==> src/rtl/fifo_arb_pkg.sv <==
// Shared types and constants for the FIFO write arbiter.
//  arb_state_e   : arbiter FSM states (idle, latch, strobe, settle)
//  SETTLE_CNT_W  : width of the settle-window counter (SETTLE_CYCLES up to 255)
//  idx_width()   : width of a requester index for a given requester count
package fifo_arb_pkg;

  typedef enum logic [1:0] {
    StIdle,
    StLatch,
    StStrobe,
    StSettle
  } arb_state_e;

  localparam int unsigned SETTLE_CNT_W = 8;

  function automatic int unsigned idx_width(int unsigned n);
    return (n < 2) ? 1 : $clog2(n);
  endfunction

endpackage

==> src/rtl/rr_pick.sv <==
// Combinational round-robin picker.
// Searches req starting at last+1 (mod N_REQ) and returns the first set index.
// Ports:
//  req     in   N_REQ   request vector
//  last    in   IDX_W   index granted last; search starts one above it
//  winner  out  IDX_W   first requesting index after last (last when none)
//  any     out  1       at least one request present
module rr_pick #(
  parameter int unsigned N_REQ = 4,
  parameter int unsigned IDX_W = 2
) (
  input  logic [N_REQ-1:0] req,
  input  logic [IDX_W-1:0] last,
  output logic [IDX_W-1:0] winner,
  output logic             any
);

  always_comb begin
    int unsigned      pos;
    logic [IDX_W-1:0] idx;
    winner = last;
    any    = 1'b0;
    pos    = 0;
    idx    = '0;
    for (int unsigned k = 1; k <= N_REQ; k++) begin
      pos = (32'(last) + k) % N_REQ;
      idx = pos[IDX_W-1:0];
      if (!any && req[idx]) begin
        any    = 1'b1;
        winner = idx;
      end
    end
  end

endmodule

==> src/rtl/fifo_write_arbiter.sv <==
// Round-robin arbiter sharing the write port of one edge-triggered FIFO.
// Each grant latches the winner's word, drives a one-cycle write strobe
// (preceded by a guaranteed low cycle), then waits SETTLE_CYCLES so the FIFO
// counter and full flag reflect the write before the next grant.
// Optional feature macro FIFO_ARB_HIPRI_EN: requester 0 gets strict priority,
// the others rotate among themselves.
// Ports:
//  clk           in   clock
//  rst           in   asynchronous reset, active-high
//  req_valid     in   per-requester word available
//  req_data      in   requester i data at [i*DATA_WIDTH +: DATA_WIDTH]
//  req_ack       out  one-cycle pulse, word of grant_idx accepted
//  fifo_din      out  data to FIFO, held from grant until the next grant
//  fifo_wr_en    out  single-cycle write strobe
//  fifo_full     in   FIFO full flag
//  fifo_counter  in   FIFO occupancy
//  grant_idx     out  index of last/current grant
//  busy          out  high whenever the FSM is not idle
//  almost_full   out  registered (fifo_counter >= AFULL_LVL)
module fifo_write_arbiter
  import fifo_arb_pkg::*;
#(
  parameter int unsigned N_REQ         = 4,
  parameter int unsigned DATA_WIDTH    = 16,
  parameter int unsigned BUF_WIDTH     = 5,
  parameter int unsigned SETTLE_CYCLES = 2,
  parameter int unsigned AFULL_LVL     = 28
) (
  input  logic                          clk,
  input  logic                          rst,
  input  logic [N_REQ-1:0]              req_valid,
  input  logic [N_REQ*DATA_WIDTH-1:0]   req_data,
  output logic [N_REQ-1:0]              req_ack,
  output logic [DATA_WIDTH-1:0]         fifo_din,
  output logic                          fifo_wr_en,
  input  logic                          fifo_full,
  input  logic [BUF_WIDTH:0]            fifo_counter,
  output logic [idx_width(N_REQ)-1:0]   grant_idx,
  output logic                          busy,
  output logic                          almost_full
);

  localparam int unsigned IDX_W = idx_width(N_REQ);

  arb_state_e              state;
  logic [SETTLE_CNT_W-1:0] settle_cnt;

  logic [N_REQ-1:0] pick_req;
  logic [IDX_W-1:0] pick_last;
  logic [IDX_W-1:0] pick_win;
  logic             pick_any;
  logic [IDX_W-1:0] winner;
  logic             win_any;
  logic             can_grant;

`ifdef FIFO_ARB_HIPRI_EN
  // Rotation pointer for requesters 1..N_REQ-1; priority grants to 0 leave it alone.
  logic [IDX_W-1:0] rr_last;

  assign pick_req  = {req_valid[N_REQ-1:1], 1'b0};
  assign pick_last = rr_last;
  assign winner    = req_valid[0] ? '0 : pick_win;
  assign win_any   = req_valid[0] | pick_any;
`else
  assign pick_req  = req_valid;
  assign pick_last = grant_idx;
  assign winner    = pick_win;
  assign win_any   = pick_any;
`endif

  rr_pick #(
    .N_REQ (N_REQ),
    .IDX_W (IDX_W)
  ) u_rr_pick (
    .req    (pick_req),
    .last   (pick_last),
    .winner (pick_win),
    .any    (pick_any)
  );

  // Counter MSB set means occupancy has reached the full depth.
  assign can_grant = win_any && !fifo_full && !fifo_counter[BUF_WIDTH];

  always_ff @(posedge clk or posedge rst) begin
    if (rst) begin
      state       <= StIdle;
      settle_cnt  <= '0;
      req_ack     <= '0;
      fifo_wr_en  <= 1'b0;
      fifo_din    <= '0;
      grant_idx   <= IDX_W'(N_REQ - 1);
      busy        <= 1'b0;
      almost_full <= 1'b0;
`ifdef FIFO_ARB_HIPRI_EN
      rr_last     <= IDX_W'(N_REQ - 1);
`endif
    end else begin
      almost_full <= 32'(fifo_counter) >= AFULL_LVL;
      req_ack     <= '0;
      fifo_wr_en  <= 1'b0;
      case (state)
        StIdle: begin
          if (can_grant) begin
            grant_idx <= winner;
            fifo_din  <= req_data[winner*DATA_WIDTH +: DATA_WIDTH];
            busy      <= 1'b1;
            state     <= StLatch;
`ifdef FIFO_ARB_HIPRI_EN
            if (winner != '0) rr_last <= winner;
`endif
          end
        end
        StLatch: begin
          // wr_en stayed low this cycle, so the strobe below is a clean rising edge.
          fifo_wr_en         <= 1'b1;
          req_ack[grant_idx] <= 1'b1;
          state              <= StStrobe;
        end
        StStrobe: begin
          settle_cnt <= '0;
          state      <= StSettle;
        end
        StSettle: begin
          if (32'(settle_cnt) == SETTLE_CYCLES - 1) begin
            busy  <= 1'b0;
            state <= StIdle;
          end else begin
            settle_cnt <= settle_cnt + 1'b1;
          end
        end
        default: begin
          busy  <= 1'b0;
          state <= StIdle;
        end
      endcase
    end
  end

endmodule
==> config.mk <==
export PLATFORM = asap7
export DESIGN_NAME = fifo_write_arbiter
export DESIGN_NICKNAME = d
export VERILOG_FILES = /design/src/rtl/fifo_arb_pkg.sv /design/src/rtl/rr_pick.sv /design/src/rtl/fifo_write_arbiter.sv
export SDC_FILE = /design/constraint.sdc
export NUM_CORES = 1
export LEC_CHECK = 0
export BUFFER_PORTS_ARGS = -buffer_cell BUFx3_ASAP7_75t_R
export CAP_MARGIN = 0
export CORE_ASPECT_RATIO = 1.5
export CORE_MARGIN = 0.75
export CORE_UTILIZATION = 45
export CORNER = BC
export CTS_CLUSTER_SIZE = 28
export DETAILED_ROUTE_END_ITERATION = 16
export GPL_ROUTABILITY_DRIVEN = 0
export PLACE_DENSITY = 0.77
export SLEW_MARGIN = 25
export SYNTH_ARGS = -nofsm -noshare
export SYNTH_HDL_FRONTEND = slang
export SYNTH_SLANG_ARGS = --single-unit
==> constraint.sdc <==
# times in ps, capacitances in fF
create_clock -name clk -period 185 [get_ports clk]
set_input_delay 46.25 -clock clk [delete_from_list [all_inputs] [get_ports clk]]
set_output_delay 46.25 -clock clk [all_outputs]
set_load 5 [all_outputs]
# Word-level counts from Yosys, hierarchy flattened
# Cells that the tools add are included.
# classes
addsub	5
order_cmp	7
n_eq_ne	7
shifts	1
mux	28
reduce_logical	18
# ops
operator	n
64-bit by 7-bit variable part select with 16-bit output	1
8-bit one-hot mux with 2 select lines	1
2-bit by 3-bit less-than comparator with 1-bit output, second input constant	5
1-bit two-way mux	12
2-bit two-way mux	6
8-bit by 1-bit adder with 8-bit output, second input constant	1
1-bit binary-select mux with 2-bit select	4
8-bit by 1-bit equality test with 1-bit output, second input constant	1
8-bit two-way mux	1
2-bit one-hot mux with 4 select lines	1
6-bit by 5-bit >= comparator with 1-bit output, second input constant	1
1-bit logical AND	6
2-bit != test, second input constant	3
2-bit AND reduction	3
1-bit logical NOT	5
2-bit by 1-bit adder with 2-bit output, second input constant	2
2-bit adder, second input constant	2
2-bit equality test, second input constant	2
4-bit two-way mux	1
2-bit nonzero test	2
3-bit AND reduction	1
1-bit demux with 2-bit select	1
2-bit by 1-bit equality test with 1-bit output, second input constant	1
2-bit by 1-bit >= comparator with 1-bit output, second input constant	1
other kinds (2)	2
# word_totals
reg_bits	35
inputBits	77
out_inout_bits	25
elab_cells	74

# Logic depth before layout (Yosys ltp)
# Gate-level depths: netlist of run 1.
# depth
depth_word	17
ltp_mapped	8
mapped_depth_nobuf	6

# By module
# A second synthesis of run 1 with hierarchy kept.
# unflattened
hier_cells	263
hier_area_um2	33.578
# modules_own_cells
module	n_inst	cells_each	area_each_um2	seq_area_each_um2
fifo_write_arbiter	1	250	32.368	13.268
rr_pick	1	13	1.210	0.000

# Least setup slack after synthesis of run 1
# Ideal clock, no wire load.
# synth_path
kind	flip-flop to flip-flop
startpoint	reg grant_idx[1]
endpoint	reg fifo_din[10]
setup_ps	14.9
arrival_ps	189.3
required_ps	170.1
path_slack_ps	-19.3
stages_incl_launch_ff	9
n_path_buf	2
period_less_slack_ps	204.3
cell_sequence	DFFASRHQNx1 BUFx6f INVx3 OA211x2 AO21x1 NOR2x1 BUFx2 OA21x2 AO221x1
# synth_via
elab_chain_cells	16
elab_cells_between_ends	30
cone_classes	4 x add/sub; 1 x shift; 16 x mux; 9 x reduce/logical
# synth_lines
item	line	text
start: declaration	fifo_write_arbiter.sv:38	output logic [idx_width(N_REQ)-1:0] grant_idx,
start signal: assignment	fifo_write_arbiter.sv:91	grant_idx <= IDX_W'(N_REQ - 1);
start signal: assignment	fifo_write_arbiter.sv:104	grant_idx <= winner;
parallel branches: the longest is 16 deep, another holds 2-bit by 1-bit adder with 2-bit output	n/a	
end signal: assignment	fifo_write_arbiter.sv:105	fifo_din <= req_data[winner*DATA_WIDTH +: DATA_WIDTH];
end: declaration	fifo_write_arbiter.sv:34	output logic [DATA_WIDTH-1:0] fifo_din,
# Parallel ways; which one is timed is not known. The select of a mux whose other input is x is not followed.
# A chain may end at the register's enable or synchronous reset.

# Worst setup path in the final report of run 1
# layout_path
startpoint	reg grant_idx[0]
endpoint	reg fifo_din[11]
# The elaborated chain is that of the path after synthesis.

==> results of run 1 <==
flip-flops by register name (all words and copies together), names as in the netlist:
name         cells
almost_full      1
settle_cnt       8
fifo_wr_en       1
grant_idx        2
state            2
req_ack          4
fifo_din        16
busy             1
cell families after synthesis:
logic type / count (synthesis) / share of synthesized area
flip-flops: 35 / 0.373
buffers and inverters: 63 / 0.105
AO/OA/AOI/OAI: 91 / 0.327
other: 1 / 0.00123
AND/OR/NAND/NOR: 69 / 0.193
metrics by stage:
step | TNS [ps] | setup WS [ps]
after CTS | -182 | -12.3
final | -199 | -13.3
after floorplan | -144 | -12.7
after detailed placement | -232 | -14.6
after global routing | -277 | -18.0
after global placement | -196 | -12.2
metal layers:
layer / track usage / share of wire / up-vias
M5: 0.0494 / 0.067 / 2
M2: 0.195 / 0.29 / 1747
M3: 0.256 / 0.55 / 240
M7: 0 / 0 / -
M4: 0.0208 / 0.088 / 81
M1: - / - / 1248
M6: 0.00721 / 0.0021 / 0
critical path, stage by stage (launching register included):
cell         delay (ps)
DFFASRHQNx1          48
BUFx3                19
NAND2x2               8
OA21x2               21
OR2x6                21
BUFx6f               16
AND4x1               22
OA21x2               16
AO221x1              14
power by group through the flow:
stage | registers (mW) | clock network [mW] | logic (mW)
after detailed placement | 0.436 | 0 | 1.14
after global placement | 0.434 | 0 | 1.13
after global routing | 0.433 | 0.224 | 1.29
final | 0.427 | 0.213 | 1.25
after floorplan | 0.419 | 0 | 0.859
after CTS | 0.428 | 0.215 | 1.22
cell type report:
| type | instances | area share |
|---|---|---|
| Inverter | 41 | 0.0368 |
| Sequential cell | 35 | 0.254 |
| Tie cell | 35 | 0.0293 |
| Clock buffer | 6 | 0.0142 |
| Tap cell | 80 | 0.0446 |
| Multi-Input combinational cell | 162 | 0.366 |
| Clock inverter | 2 | 0.00335 |
| Timing Repair Buffer | 139 | 0.252 |
cell usage after synthesis, drive strengths merged, types with 4 or more instances:
library cell and instances:
INV 41, DFFASRHQN 35, AND4 34, AO21 31, BUF 22, OA21 19
AO221 16, OA31 16, AND3 8, NOR2 6, OR3 6, NAND2 4
worst min-delay path by stage:
stage / start / end / slack [ps]
after floorplan: busy / busy / 37
after global placement: busy / busy / 39
after detailed placement: busy / busy / 39
after CTS: rst / fifo_din[8] / 12
after global routing: rst / fifo_din[5] / 12
final: rst / fifo_din[8] / 12
repair_timing:
action	4_1_cts	5_1_grt
setup buffers	1	0
endpoints found under the setup margin	18	21
resized for setup	19	6
pin swaps	22	8
gates cloned	6	1
==> reports/metrics.cfg, run 1 <==
[timing]
worst_pin_slew_ps=55.9
slew_headroom=0.825
finalSetupViolations=17
rsz0062_at_grt=yes
post-route-period-util=1.07
period_needed_ps=198
hold_violations=0
fin_hold_ws_ps=11.7
clock_skew_ps=1.93
worst_slack_ps=-13.3
max_freq_mhz=5040
drv_slew=0

[synthesis]
ys.flop_type=DFFASRHQNx1
synth-seq-cells=35
ys_seq_area_frac=0.373
synth_area_leaders=DFFASRHQNx1, OA31x2, AND4x1, AO21x1, AO221x1
synth.avg_cell_area_sq_um=0.137
synth-warning-count=1
yosys.area.top_type=DFFASRHQNx1
synth.top_cell.area_share=0.373
syn_inst=259
syn-cell-area_sq_um=35.5
ys_types=34
async_reset_ff_frac=1.00

[detailed_routing]
via_count=3318
m3_length_microns=511
route.detailed.drc=0
m4_length_microns=82
wl_per_cell_microns=1.87
drtAntennaViolNets=0
drt_wl_total_microns=936
via_per_inst=6.64
wl_m2_microns=276
drtPass1Iterations=2
drt_iter0_markers=46

[placed_design]
io_buffers=99
dp_cells=484
dp_hpwl_microns=701
placed_cell_area_sq_um=49.8

[pwr]
clkPwrFrac=0.113
switching_share=0.412
p_leak_nw=30.0
power_mw=1.89
p_sw_mw=0.777
ir_drop_mv=9.39
seq_power_share=0.227
comb_power_share=0.660
powerDensity_mw_per_mm2=36100
p_int_mw=1.11

[finish]
final_core_util=0.669
area_growth_pct=47.2
final_common_cell=BUFx3
fin_nets=496
antenna_cells=0
multiInputGateArea_sq_um=19.1
layout-drive-gt1-share=0.479
fill_cells=453
final_design_area_no_fill_sq_um=52.3
ff_latch_area_sq_um=13.3
instances_no_fill=500
final_cell_mix=BUFx3, INVx1, DFFASRHQNx1, TIEHIx1, AND4x1

[die]
die_w_microns=8.76
start_util=0.455
die_area_sq_um=108
io_pins=102
rows=40
fp.coreArea_sq_um=78.1
die_y_microns=12.4

[outcome]
violations=setup timing
outcome=finished with violations

[clock_network]
cts_buffer_depth=2
cts_tree=done
cts_root_buf=BUFx4
cts.clk_slew.worst_paths_ps=18
htreeDepth=2
insertion_delay_ps=41
cts_sinks=35
holdBufCountCts=0
cts_buffers=5

[worst_setup_path]
r2r_start=grant_idx[0]
critical_path_arrival_ps=228
crit_type=flip-flop to flip-flop
crit_path_start=grant_idx[0]
reg2reg_to=fifo_din[11]
reg2reg_depth=8
worst_ep_required_time_ps=214
critPathCaptureType=flip-flop
path_max_fanout=10
rrSetupSlack_ps=-13
worstSetupEndpoint=fifo_din[11]
crit_path_start_kind=flip-flop

[grt]
track_usage=0.109
grt_pass1_vias=3295
grt_remaining_overflow=0
grt_pass1_wl_microns=1490
grt_max_degree=21

[min_path]
hold_class=input pin to async pin

[run]
maxCapViolations=0

No activity file was read; power rests on OpenSTA's default activity.
==> run 2, diff against run 1 <==
- PLACE_DENSITY: 0.77 -> 0.74
- clock period: 185 -> 225 ps (I/O delays scaled with it)
==> reports/metrics.cfg, run 2 (synthesis gave the netlist of run 1 again) <==
[worst_setup_path]
critPathCaptureType=flip-flop
reg2reg_to=fifo_din[11]
critical_path_arrival_ps=243  ; +15 ps
crit_type=flip-flop to flip-flop
r2r_start=grant_idx[0]
reg2reg_depth=7  ; -1
worst_ep_required_time_ps=252  ; +38 ps
crit_path_start_kind=flip-flop
rrSetupSlack_ps=9  ; +22 ps
path_max_fanout=32  ; +22

[pwr]
clkPwrFrac=0.127  ; +0.014
p_int_mw=0.824  ; -26%
seq_power_share=0.254  ; +0.027
switching_share=0.412  ; about the same
comb_power_share=0.618  ; -0.042
p_sw_mw=0.577  ; -26%
powerDensity_mw_per_mm2=28500  ; -21%
power_mw=1.40  ; -26%
ir_drop_mv=7.41  ; -21%
p_leak_nw=26.6  ; -11%

[placed_design]
io_buffers=99  ; unchanged
placed_cell_area_sq_um=48.2  ; -3.2%
dp_hpwl_microns=673  ; -4.0%
dp_cells=468  ; -3.3%

[timing]
max_freq_mhz=4630  ; -8.1%
timing.setup.tns_ps=0  ; +199 ps
post-route-period-util=0.959  ; -0.112
rsz0062_at_grt=no
worst_pin_slew_ps=90.2  ; +34.3 ps
clock_skew_ps=2.25  ; +0.321 ps
hold_violations=0  ; unchanged
slew_headroom=0.718  ; -0.107
finalSetupViolations=0  ; -17
period_needed_ps=216  ; +17.6 ps
drv_slew=0  ; unchanged

[min_path]
min_from=fifo_counter[5]
hold_class=input pin to flip-flop
hold_end=almost_full
min_path_cells=2

[detailed_routing]
drt_wl_total_microns=836  ; -11%
via_per_inst=6.51  ; -2.0%
drt_iter0_markers=57  ; +24%
wl_per_cell_microns=1.76  ; -6.0%
via_count=3090  ; -6.9%
wl_m2_microns=274  ; -0.72%
route.detailed.drc=0  ; unchanged
drtPass1Iterations=3  ; +1
drtAntennaViolNets=0  ; unchanged
m3_length_microns=455  ; -11%
m4_length_microns=53  ; -35%

[clock_network]
cts_sinks=35  ; unchanged
cts_resized=0  ; -19
cts_tree=done
postCtsSetupRepairBufs=0  ; -1
htreeDepth=2  ; unchanged
insertion_delay_ps=41  ; about the same
cts.clk_slew.worst_paths_ps=16  ; -3 ps
cts_buffers=5  ; unchanged
holdBufCountCts=0  ; unchanged
cts_buffer_depth=2  ; unchanged
cts_root_buf=BUFx4

[outcome]
outcome=finished, final reports clean

[run]
maxCapViolations=0  ; unchanged

[die]
die_area_sq_um=108  ; unchanged
io_pins=102  ; unchanged
fp.coreArea_sq_um=78.1  ; unchanged
die_y_microns=12.4  ; unchanged
die_w_microns=8.76  ; unchanged
rows=40  ; unchanged
start_util=0.455  ; unchanged

[finish]
final_common_cell=BUFx3
fill_cells=438  ; -3.3%
antenna_cells=0  ; unchanged
layout-drive-gt1-share=0.435  ; -0.0431
largest_registers=fifo_din: 16 flops, settle_cnt: 8 flops, req_ack: 4 flops
top_register=fifo_din
area_growth_pct=38.2
largest_reg_flops=16  ; unchanged
final_design_area_no_fill_sq_um=49.1  ; -6.1%
fin_nets=472  ; -4.8%
instances_no_fill=475  ; -5.0%
final_cell_mix=BUFx3, INVx1, DFFASRHQNx1, TIEHIx1, AND4x1

[grt]
grt_pass1_wl_microns=1350  ; -9.4%
track_usage=0.0966  ; -0.0120
grt_pass1_vias=3064  ; -7.0%
grt_max_degree=33  ; +57%
grt_remaining_overflow=0  ; unchanged

## run 2: cell count changes in the layout (fill, tap and decap cells not counted), moves of 2 or more
cell	previous run	this run
BUFx6f	14	8
NOR2x1	3	5
BUFx3	122	109
NOR2x2	3	1
## run 2: how the worst max path moves through the flow
stage,from,cells after the start,end,slack (ps)
after detailed placement,req_valid[3],8,fifo_din[2],14
after global placement,req_valid[3],8,fifo_din[7],15
final,grant_idx[0],7,fifo_din[11],9
after global routing,grant_idx[0],7,fifo_din[12],4
after floorplan,req_valid[1],7,fifo_din[10],20
after CTS,grant_idx[0],7,fifo_din[12],13
## run 2: layout make-up
cell class	count	area, sq um	share of cell area
multi-input combinational	160	18.5	0.376
sequential	35	13.3	0.270
timing repair buffer	117	10.7	0.218
tap	80	2.33	0.0475
inverter	41	1.88	0.0383
tie	35	1.53	0.0312
clock buffer	7	0.919	0.0187
## run 2: power by group through the flow
stage                     clock, mW  sequential (mW)  combinational (mW)
after floorplan                   0            0.345               0.686
after global placement            0            0.359               0.861
after detailed placement          0            0.361               0.866
after CTS                     0.179            0.357               0.868
after global routing          0.186            0.361               0.900
final                         0.178            0.356               0.866
## run 2: critical path, cell delays in order, from the launching register on
cell         delay (ps)
DFFASRHQNx1          63
NAND2x2              17
OA21x2               22
OR2x2                16
BUFx6f               19
AND4x1               25
AO21x1               13
AO221x1              18
## run 2: stage by stage
step / hold slack, ps / setup slack, ps / utilization
5_1_grt: 28.4 / 4.32 / 0.628
3_5_place_dp: 39.0 / 13.7 / 0.617
6_report: 30.4 / 9.16 / 0.628
4_1_cts: 29.8 / 13.3 / 0.628
2_1_floorplan: 37.1 / 19.8 / -
3_3_place_gp: 38.7 / 15.1 / 0.617
## run 2: routing by layer
| metal | part of all wire | vias up | track usage |
|---|---|---|---|
| M7 | 0 | - | 0 |
| M6 | 0 | 0 | 0 |
| M5 | 0.063 | 0 | 0.0419 |
| M4 | 0.063 | 70 | 0.0220 |
| M3 | 0.54 | 183 | 0.224 |
| M2 | 0.33 | 1644 | 0.180 |
| M1 | - | 1193 | - |
==> run 3, diff against run 2 <==
- PLACE_DENSITY: 0.74 -> 0.75
- SYNTH_HIERARCHICAL: default -> 1
- SYNTH_MINIMUM_KEEP_SIZE: default -> 0
==> reports/metrics.cfg, run 3 <==
[clock_network]
holdBufCountCts=0  ; unchanged
cts.clk_slew.worst_paths_ps=23  ; +7 ps
insertion_delay_ps=38  ; -3 ps
cts_root_buf=BUFx2
cts_buffers=5  ; unchanged
htreeDepth=2  ; unchanged
cts_tree=done
cts_buffer_depth=2  ; unchanged
cts_sinks=35  ; unchanged

[outcome]
outcome=finished with violations
violations=setup timing

[worst_setup_path]
path_max_fanout=7  ; -78%
crit_type=flip-flop to flip-flop
critPathCaptureType=flip-flop
crit_path_start_kind=flip-flop
worst_ep_required_time_ps=260  ; +7 ps
critical_path_arrival_ps=266  ; +23 ps

[grt]
grt_max_degree=36  ; +9.1%
grt_remaining_overflow=0  ; unchanged
grt_pass1_vias=2987  ; -2.5%
grt_pass1_wl_microns=1180  ; -12%
track_usage=0.0853  ; -0.0113

[die]
die_y_microns=12.1  ; -2.5%
start_util=0.466  ; +0.0115
io_pins=102  ; unchanged
die_w_microns=8.55  ; -2.3%
rows=38  ; -5.0%
fp.coreArea_sq_um=72.0  ; -7.8%
die_area_sq_um=103  ; -4.7%

[finish]
fin_nets=490  ; +3.8%
area_growth_pct=43.9
antenna_cells=0  ; unchanged
largest_registers=fifo_din: 16 flops, settle_cnt: 8 flops, req_ack: 4 flops
instances_no_fill=490  ; +3.2%
largest_reg_flops=16  ; unchanged
final_cell_mix=BUFx3, INVx1, DFFASRHQNx1, TIEHIx1, AO21x1
final_common_cell=BUFx3
layout-drive-gt1-share=0.476  ; +0.0404
top_register=fifo_din

[timing]
worst_slack_ps=-6.41  ; -15.6 ps
hold_violations=0  ; unchanged
finalSetupViolations=10  ; +10
period_needed_ps=231  ; +15.6 ps
clock_skew_ps=3.16  ; +0.913 ps
max_freq_mhz=4320  ; -6.7%
rsz0062_at_grt=yes
worst_pin_slew_ps=48.2  ; -42.0 ps
drv_slew=0  ; unchanged
slew_headroom=0.849  ; +0.131
timing.setup.tns_ps=-48.7  ; -48.7 ps
post-route-period-util=1.03  ; +0.0692

[synthesis]
synthTopCellsByCount=INVx1, DFFASRHQNx1, AO21x1
synth-seq-cells=35  ; unchanged
syn_inst=263  ; +1.5%
synth-warning-count=33  ; +32
yosys.area.top_type=DFFASRHQNx1
ys.flop_type=DFFASRHQNx1
ys_types=33  ; -2.9%
synth.avg_cell_area_sq_um=0.128  ; -6.9%
async_reset_ff_frac=1.00  ; unchanged
synth_area_leaders=DFFASRHQNx1, AO21x1, INVx1, AND2x2, AO221x2
ys_seq_area_frac=0.395  ; +0.0217
syn-cell-area_sq_um=33.6  ; -5.5%
yosysMostFrequentCell=INVx1
synth.top_cell.area_share=0.395  ; +0.0217

[placed_design]
dp_hpwl_microns=567  ; -16%
post-place-ws_ps=-25.2  ; -38.9 ps
dp_cells=474  ; +1.3%
io_buffers=99  ; unchanged

[detailed_routing]
drt_iter0_markers=49  ; -14%
via_count=2830  ; -8.4%
route.detailed.drc=0  ; unchanged
wl_per_cell_microns=1.44  ; -18%
drtPass1Iterations=4  ; +1
drtAntennaViolNets=0  ; unchanged
via_per_inst=5.78  ; -11%
drt_wl_total_microns=708  ; -15%

[pwr]
p_leak_nw=25.9  ; -2.9%
ir_drop_mv=7.13  ; -3.8%
powerDensity_mw_per_mm2=31100  ; +8.9%
power_mw=1.50  ; +7.1%

[min_path]
hold_class=input pin to flip-flop

[run]
maxCapViolations=0  ; unchanged

==> run 3: changes by cell type after synthesis, moves of 11 or more <==
cell / change
INVx1: +17
NAND2x1: +11
OA21x2: -16
OA31x2: -15
AND4x1: -31
AND2x2: +26
AO221x1: -11
==> run 3: worst paths after layout <==
path                            cells past startpoint             from      endpoint  slack, ps
worst max-delay path                               10     grant_idx[0]   fifo_din[1]         -6
worst min register to register                      1      fifo_din[3]   fifo_din[3]         38
worst min-delay path                                2  fifo_counter[5]   almost_full         32
worst max register to register                     10     grant_idx[0]   fifo_din[1]         -6
min in group asynchronous                           3              rst   fifo_din[4]         33
max in group asynchronous                           3              rst  grant_idx[0]        157
==> run 3: cell families after synthesis <==
logic type	count (synthesis)	share of synthesized area
and+or+nand+nor	82	0.235
AOI/OAI and AO/OA	72	0.246
buffers and inverters	72	0.117
DFF	35	0.395
xor gates and xnor gates	1	0.00478
other	1	0.00130
==> run 3: worst max-delay path, cell delays in order, from the launching register on <==
cell and delay (ps):
DFFASRHQNx1 48, INVx2 10, INVx2 6, AO22x1 18, AO32x1 25, AO21x2 30, BUFx6f 20, AND2x2 16
AO21x1 15, AND3x1 12, AO221x2 24
==> run 3: through the flow <==
step                      cell area [sq um]  utilization  hold WS, ps
after global placement                 46.6        0.647         38.1
after global routing                   48.3        0.671         29.4
after detailed placement               46.6        0.647         38.2
final                                  48.3        0.671         31.7
after floorplan                        35.7            -         36.9
after CTS                              48.1        0.667         31.3
==> run 3: per-layer routing <==
layer  global-route usage  vias to the layer above  wire [microns]
M2                  0.151                     1428             232
M7                      0                        -               0
M3                  0.186                      188             361
M1                      -                     1152               -
M6                      0                        0               0
M4                 0.0334                       62              69
M5                 0.0465                        0              45
==> run 3: area by class of cell <==
cell class                      count  area, sq um
Clock buffer                        8        0.787
Tap cell                           76         2.22
Timing Repair Buffer              123         11.1
Multi-Input combinational cell    156         16.8
Fill cell                         404         23.7
Tie cell                           35         1.53
Sequential cell                    35         13.3
Inverter                           57         2.60
==> run 3: repair_timing <==
action / CTS / global route
setup buffers: 4 / 2
gates resized for setup: 4 / 2
pin swaps: 2 / 1
endpoints found under the setup margin: 8 / 16
cloned: 2 / 0
==> run 3: power by group <==
part	internal [mW]	switching [mW]
clock	0.0753	0.0746
sequential	0.314	0.0535
combinational	0.500	0.483
